File: src/rtl/reg_bank.sv
// 8 x DATA_W register bank: one-hot write select, two registered read ports (1-cycle latency),
// optional same-edge write-to-read bypass, sticky malformed-select flag. No backpressure: accepts every cycle.
module reg_bank #(
  parameter int DATA_W   = 16,
  parameter bit ZERO_REG = 1'b0,
  parameter bit BYPASS   = 1'b1
) (
  input  logic              clk_i,
  input  logic              rst_n_i,
  input  logic              wr_en_i,
  input  logic [7:0]        destreg_i,
  input  logic [DATA_W-1:0] wrdata_i,
  input  logic              rd_en_i,
  input  logic [2:0]        srcreg_a_i,
  input  logic [2:0]        srcreg_b_i,
  input  logic              err_clr_i,
  output logic [DATA_W-1:0] rddata_a_o,
  output logic [DATA_W-1:0] rddata_b_o,
  output logic              rd_valid_o,
  output logic              wr_err_o
);

  logic [DATA_W-1:0] regs [8];
  logic [2:0]        wr_idx;
  logic              sel_onehot;
  logic              wr_drop;
  logic              wr_do;
  logic              wr_bad;
  logic [DATA_W-1:0] rd_a;
  logic [DATA_W-1:0] rd_b;

  always_comb begin
    wr_idx = '0;
    for (int i = 0; i < 8; i++) begin
      if (destreg_i[i]) wr_idx = 3'(i);
    end
  end

  assign sel_onehot = $onehot(destreg_i);
  // A write to the hardwired zero register is silently discarded, not an error.
  assign wr_drop    = ZERO_REG && (destreg_i == 8'h01);
  assign wr_do      = wr_en_i && sel_onehot && !wr_drop;
  assign wr_bad     = wr_en_i && !sel_onehot;

  always_comb begin
    rd_a = regs[srcreg_a_i];
    rd_b = regs[srcreg_b_i];
    if (BYPASS && wr_do && (wr_idx == srcreg_a_i)) rd_a = wrdata_i;
    if (BYPASS && wr_do && (wr_idx == srcreg_b_i)) rd_b = wrdata_i;
    if (ZERO_REG && (srcreg_a_i == 3'd0)) rd_a = '0;
    if (ZERO_REG && (srcreg_b_i == 3'd0)) rd_b = '0;
  end

  always_ff @(posedge clk_i or negedge rst_n_i) begin
    if (!rst_n_i) begin
      for (int i = 0; i < 8; i++) regs[i] <= '0;
      rddata_a_o <= '0;
      rddata_b_o <= '0;
      rd_valid_o <= 1'b0;
      wr_err_o   <= 1'b0;
    end else begin
      if (wr_do) regs[wr_idx] <= wrdata_i;
      rd_valid_o <= rd_en_i;
      if (rd_en_i) begin
        rddata_a_o <= rd_a;
        rddata_b_o <= rd_b;
      end
      // A new error on the same edge as a clear keeps the flag set.
      if (wr_bad)         wr_err_o <= 1'b1;
      else if (err_clr_i) wr_err_o <= 1'b0;
    end
  end

endmodule
File: config.mk
export PLATFORM = ihp-sg13g2
export DESIGN_NAME = reg_bank
export DESIGN_NICKNAME = d
export VERILOG_FILES = /design/src/rtl/reg_bank.sv
export SDC_FILE = /design/constraint.sdc
export NUM_CORES = 1
export LEC_CHECK = 0
export BUFFER_PORTS_ARGS = -buffer_cell sg13g2_buf_1
export CORE_ASPECT_RATIO = 0.75
export CORE_MARGIN = 24
export CORE_UTILIZATION = 60
export CTS_CLUSTER_SIZE = 8
export DETAILED_ROUTE_END_ITERATION = 7
export PLACE_DENSITY = 0.82
export RECOVER_POWER = 50
export SYNTH_ARGS = -nofsm -noshare
export SYNTH_HDL_FRONTEND = slang
export SYNTH_SLANG_ARGS = --single-unit
export TNS_END_PERCENT = 1
File: constraint.sdc
create_clock -name clk_i -period 1.7 [get_ports clk_i]
set_input_delay 0 -clock clk_i [delete_from_list [all_inputs] [get_ports clk_i]]
set_output_delay 0 -clock clk_i [all_outputs]
set_load 0.03 [all_outputs]
* Yosys cells after proc, flatten, opt, wreduce, memory -nomap -nowiden
Cells that the tools add are included.
** Cells by class
- Magnitude comparators :: 4
- Bitwise logic cells :: 3
- Reduce and logical (&&, ||, !) cells :: 7
- $add $sub $neg :: 7
- Eq/ne operators :: 3
- Mux-type cells :: 20
** Operators by type and width (number)
- 128-bit bitwise mux :: 1
- 16-bit 2-to-1 mux :: 7
- 16-bit binary-select mux with 3-bit select :: 2
- 16-bit demux with 3-bit select :: 1
- 4-bit greater-or-equal comparator, second input constant :: 3
- 3-bit 2-to-1 mux :: 4
- 3-bit NOT with 4-bit output :: 3
- 1-bit by 1-bit adder with 2-bit output :: 4
- 2-bit by 2-bit adder with 3-bit output :: 2
- 3-bit == test :: 2
- 1-bit logical AND :: 5
- 3-bit by 3-bit adder with 4-bit output :: 1
- 4-bit by 1-bit == test with 1-bit output, second input constant :: 1
- 4-bit by 1-bit less-than comparator with 1-bit output, second input constant :: 1
- 2-bit 2-to-1 mux :: 2
- 1-bit 2-to-1 mux :: 3
- 2-bit nonzero test :: 1
- 1-bit logical NOT :: 1
** Word-level totals
- Bits in registers :: 162
- Output and inout bits :: 34

* Logic depth before layout (Yosys ltp)
- Depth in word-level cells :: 13
- Gate-level depth with buffers :: 10
- Depth with buffers taken out :: 6

* Least setup slack after synthesis
Ideal clock, no wire load.
- Path kind :: input-to-reg
- From :: input srcreg_a_i[0]
- To :: register rddata_a_o[10]
- Data arrival time :: 1.107 ns
- Slack :: 0.465 ns
- Cell stages on the path :: 7
- Library setup time :: 0.128 ns
- Buffers on the path :: 2
- Cells stage by stage :: buf_1 > buf_1 > mux4_1 > mux2_1 > and2_1 > o21ai_1 > nand3_1
** On the way
- Word-level cells in the longest chain between the ends :: 5
- Elaborated cells between the ends (all ways) :: 7
- Those cells by class :: eq/ne: 1; mux: 4; bitwise: 1; reduce/logical: 1
** RTL lines
- start: declaration :: line 14 : input logic [2:0] srcreg_a_i,
- 3-bit NOT with 4-bit output (implied by the code) :: line 46 : rd_a = regs[srcreg_a_i];
- 16-bit binary-select mux with 3-bit select :: line 46
- 16-bit 2-to-1 mux (implied by the code) (2 in series) :: line 46
- 16-bit 2-to-1 mux * :: line 48 : if (BYPASS && wr_do && (wr_idx == srcreg_a_i)) rd_a = wrdata_i;
- end signal: assignment :: line 65 : rddata_a_o <= rd_a;
- end: declaration :: line 17 : output logic [DATA_W-1:0] rddata_a_o,
Mark *: on every way between the ends. The rest lies on a longest branch, timed or not. The select of a mux whose other input is x is not followed.
A chain may end at the register's enable or synchronous reset.

* Worst setup path after layout
- From :: input wr_en_i
- To :: register regs[123] (netlist name)
** On the way
- Word-level cells in the longest chain between the ends :: 1
** RTL lines
- start: declaration :: line 10 : input logic wr_en_i,
- 1-bit logical AND :: line 42 : assign wr_do = wr_en_i && sel_onehot && !wr_drop;
- end signal: indexed assignment :: line 62 : if (wr_do) regs[wr_idx] <= wrdata_i;
- end: declaration :: line 23 : logic [DATA_W-1:0] regs [8];
Every way passes these cells.

==> impl_metrics.tcl <==
set metrics [dict create \
    clkSlewWorstSetupHoldPaths_ns 0.03 \
    layout-drive-gt1-share_pct 8.91 \
    leading_cell_type_in_the_layout_fill_and_taps_excluded "sg13g2_buf_1" \
    dieWidth_um 238 \
    avgSynthCellArea_sq_um 23.4 \
    maxCapViolations 0 \
    initial_utilization_pct 61.3 \
    seq_area_frac_synth_pct 48.7 \
    insertedDiodeCount 0 \
    post_dp_cell_area_sq_um 17000 \
    detail_route.wirelength.metal2_um 17100 \
    antenna_found_initial 0 \
    gr-total-overflow 0 \
    slew-limit-headroom_pct 81.5 \
    first_pass_grt_wire_length_um 52600 \
    worst_max_slew_pin_slew_ns 0.465 \
    rows 37 \
    ioPinCount 69 \
    route.vias.total 6761 \
    mappedNetlistArea_sq_um 16300 \
    floorplan.core_area_sq_um 26600 \
    cts-resized-gates 0 \
    route.metal3.wl_um 15600 \
    synthDistinctLibCells 26 \
    clkSinkCount 162 \
    fin_crit_ns 1.33 \
    gpl.final_weighted_congestion 0.530 \
    final_worst_path_period_share_pct 78.4 \
    cts.repair_timing.setup_buffer_count 0 \
    power_density_nw_per_um2 585 \
    synth_fp_nets 731 \
    clk_latency_ns 0.38 \
    metal4WireLength_um 1450 \
    taps 0 \
    postSynthRegisterBits 162 \
    worstSetupStartpointType "primary input" \
    final-max-slew-violation-count 0 \
    min_path_type "in -> reg" \
    first_pass_iters 5 \
    detail_route.drc_violations 0 \
    timing.setup.critical_path_class "in -> reg" \
    clock_path_buffers 3 \
    cts_root_buffer "sg13g2_buf_8" \
    numCtsBuffers 49 \
    cts_htree_levels 5 \
    post_synth_inst_count 696 \
    layout_common_cells "179 x sg13g2_buf_1, 162 x sg13g2_dfrbpq_1, 161 x sg13g2_mux2_1" \
    timing.critical_path.fanout_max 8 \
    total_track_usage_pct 9.97 \
    violations "fanout limit" \
    drt_iter0_drc 434 \
    post_drt_via_cell_ratio 7.62 \
    run_status "complete, but fails checks" \
    area_growth_syn_to_layout_pct 16.0 \
    power.static_leakage_uw 0.652 \
    dp_hpwl_um 24800 \
    yosysWarnings 1 \
    cts_tree "done" \
    timing.critical_path.arrival_ns 1.58 \
    timing.clock.skew_ns 0.0103 \
    rsz0062_at_grt "no" \
    cp.required_ns 1.95 \
    clock.fmax_mhz 750 \
    pin_count_of_the_biggest_net_entering_global_routing 17 \
    hold_viol_final 0 \
    die_h_um 191 \
    detail_route.wl_per_cell_um 38.5 \
    max_fanout_violation_count 1 \
    synth_ff_type "sg13g2_dfrbpq_1" \
    port_buffers 68 \
    number_of_global_route_vias_before_repair 6987 \
    detail_route.wirelength_um 34100 \
    setup_tns_final_ns 0 \
    layout.nets 922 \
    ir_worst_vdd_mv 11.2 \
    setup_violations 0 \
    setup.worst_path.end_class "flop" \
    postRouteAntennaNets 0 \
    postLayoutCellArea_sq_um 18900 \
    post_cts_hold_buffer_count 20 \
    fp.dieArea_sq_um 45400 \
]
synth_stat cells (7+ instances only):
library cell / instances / area share (%)
sg13g2_buf_1: 49 / 2.2
sg13g2_mux4_1: 64 / 15
sg13g2_buf_2: 16 / 0.89
sg13g2_o21ai_1: 35 / 1.9
sg13g2_nor2b_1: 7 / 0.39
sg13g2_nand2b_1: 34 / 1.9
sg13g2_nand3_1: 34 / 1.9
sg13g2_buf_4: 17 / 1.5
sg13g2_mux2_1: 161 / 18
sg13g2_a21o_1: 7 / 0.55
sg13g2_dfrbpq_1: 162 / 49
sg13g2_nand4_1: 36 / 2.4
sg13g2_and2_1: 32 / 1.8
cell type report:
class,count,area (sq um)
Inverter,5,27.2
Clock buffer,49,1500
Fill cell,1006,7700
Clock inverter,2,10.9
Sequential cell,162,7940
Multi-Input combinational cell,444,7500
Timing Repair Buffer,225,1900
worst max-delay path: stages:
cell and delay, ns:
sg13g2_dlygate4sd3_1 0.34, sg13g2_buf_1 0.08, sg13g2_nand3_1 0.12, sg13g2_a21oi_2 0.19
sg13g2_nand4_1 0.44, sg13g2_buf_2 0.24, sg13g2_mux2_1 0.16
power by group:
part	total (uW)	switching, uW	internal [uW]
Sequential	5870	196	5670
Clock	4070	1270	2790
Combinational	1110	516	593
layer usage:
| metal | track usage, % | part of all wire, % |
|---|---|---|
| Metal5 | 0 | 0.12 |
| Metal2 | 24.3 | 50 |
| Metal3 | 16.2 | 46 |
| Metal4 | 0.308 | 4.2 |
state kept, by name (all words and copies together), names as in the netlist:
signal / flops
rd_valid_o: 1
wr_err_o: 1
regs: 128
rddata_a_o: 16
rddata_b_o: 16
path summary, 6_finish.rpt:
kind,start,end,depth (start not counted),slack [ns]
worst max register to register,regs[27]$_DFFE_PN0P_,rddata_a_o[11]$_DFFE_PN0P_,5,0.74
min in group asynchronous,rst_n_i,regs[27]$_DFFE_PN0P_,2,0.31
worst min-delay path,destreg_i[5],regs[32]$_DFFE_PN0P_,3,0.1
worst max-delay path,wr_en_i,regs[123]$_DFFE_PN0P_,7,0.37
max in group asynchronous,rst_n_i,regs[49]$_DFFE_PN0P_,5,0.69
worst min register to register,rddata_a_o[0]$_DFFE_PN0P_,rddata_a_o[0]$_DFFE_PN0P_,2,0.32
through the flow:
step,setup WS [ns],std cells,hold WS (ns),power (uW),utilization [%]
after floorplan,0.465,696,0.0322,6610,-
after global placement,0.122,816,0.192,6900,64.1
after detailed placement,0.0285,816,0.196,6950,64.1
after CTS,0.379,887,0.0596,11000,71.1
after global routing,0.219,887,0.0902,11300,71.0
final,0.367,887,0.0975,11000,71.0
cells by family after synthesis:
group	share of synthesized area, %
compound gates	3.23
xor+xnor	0.267
buf+inv	5.19
flops	48.7
mux	32.9
simple gates	9.67
Power figures use the tool's default switching activity.
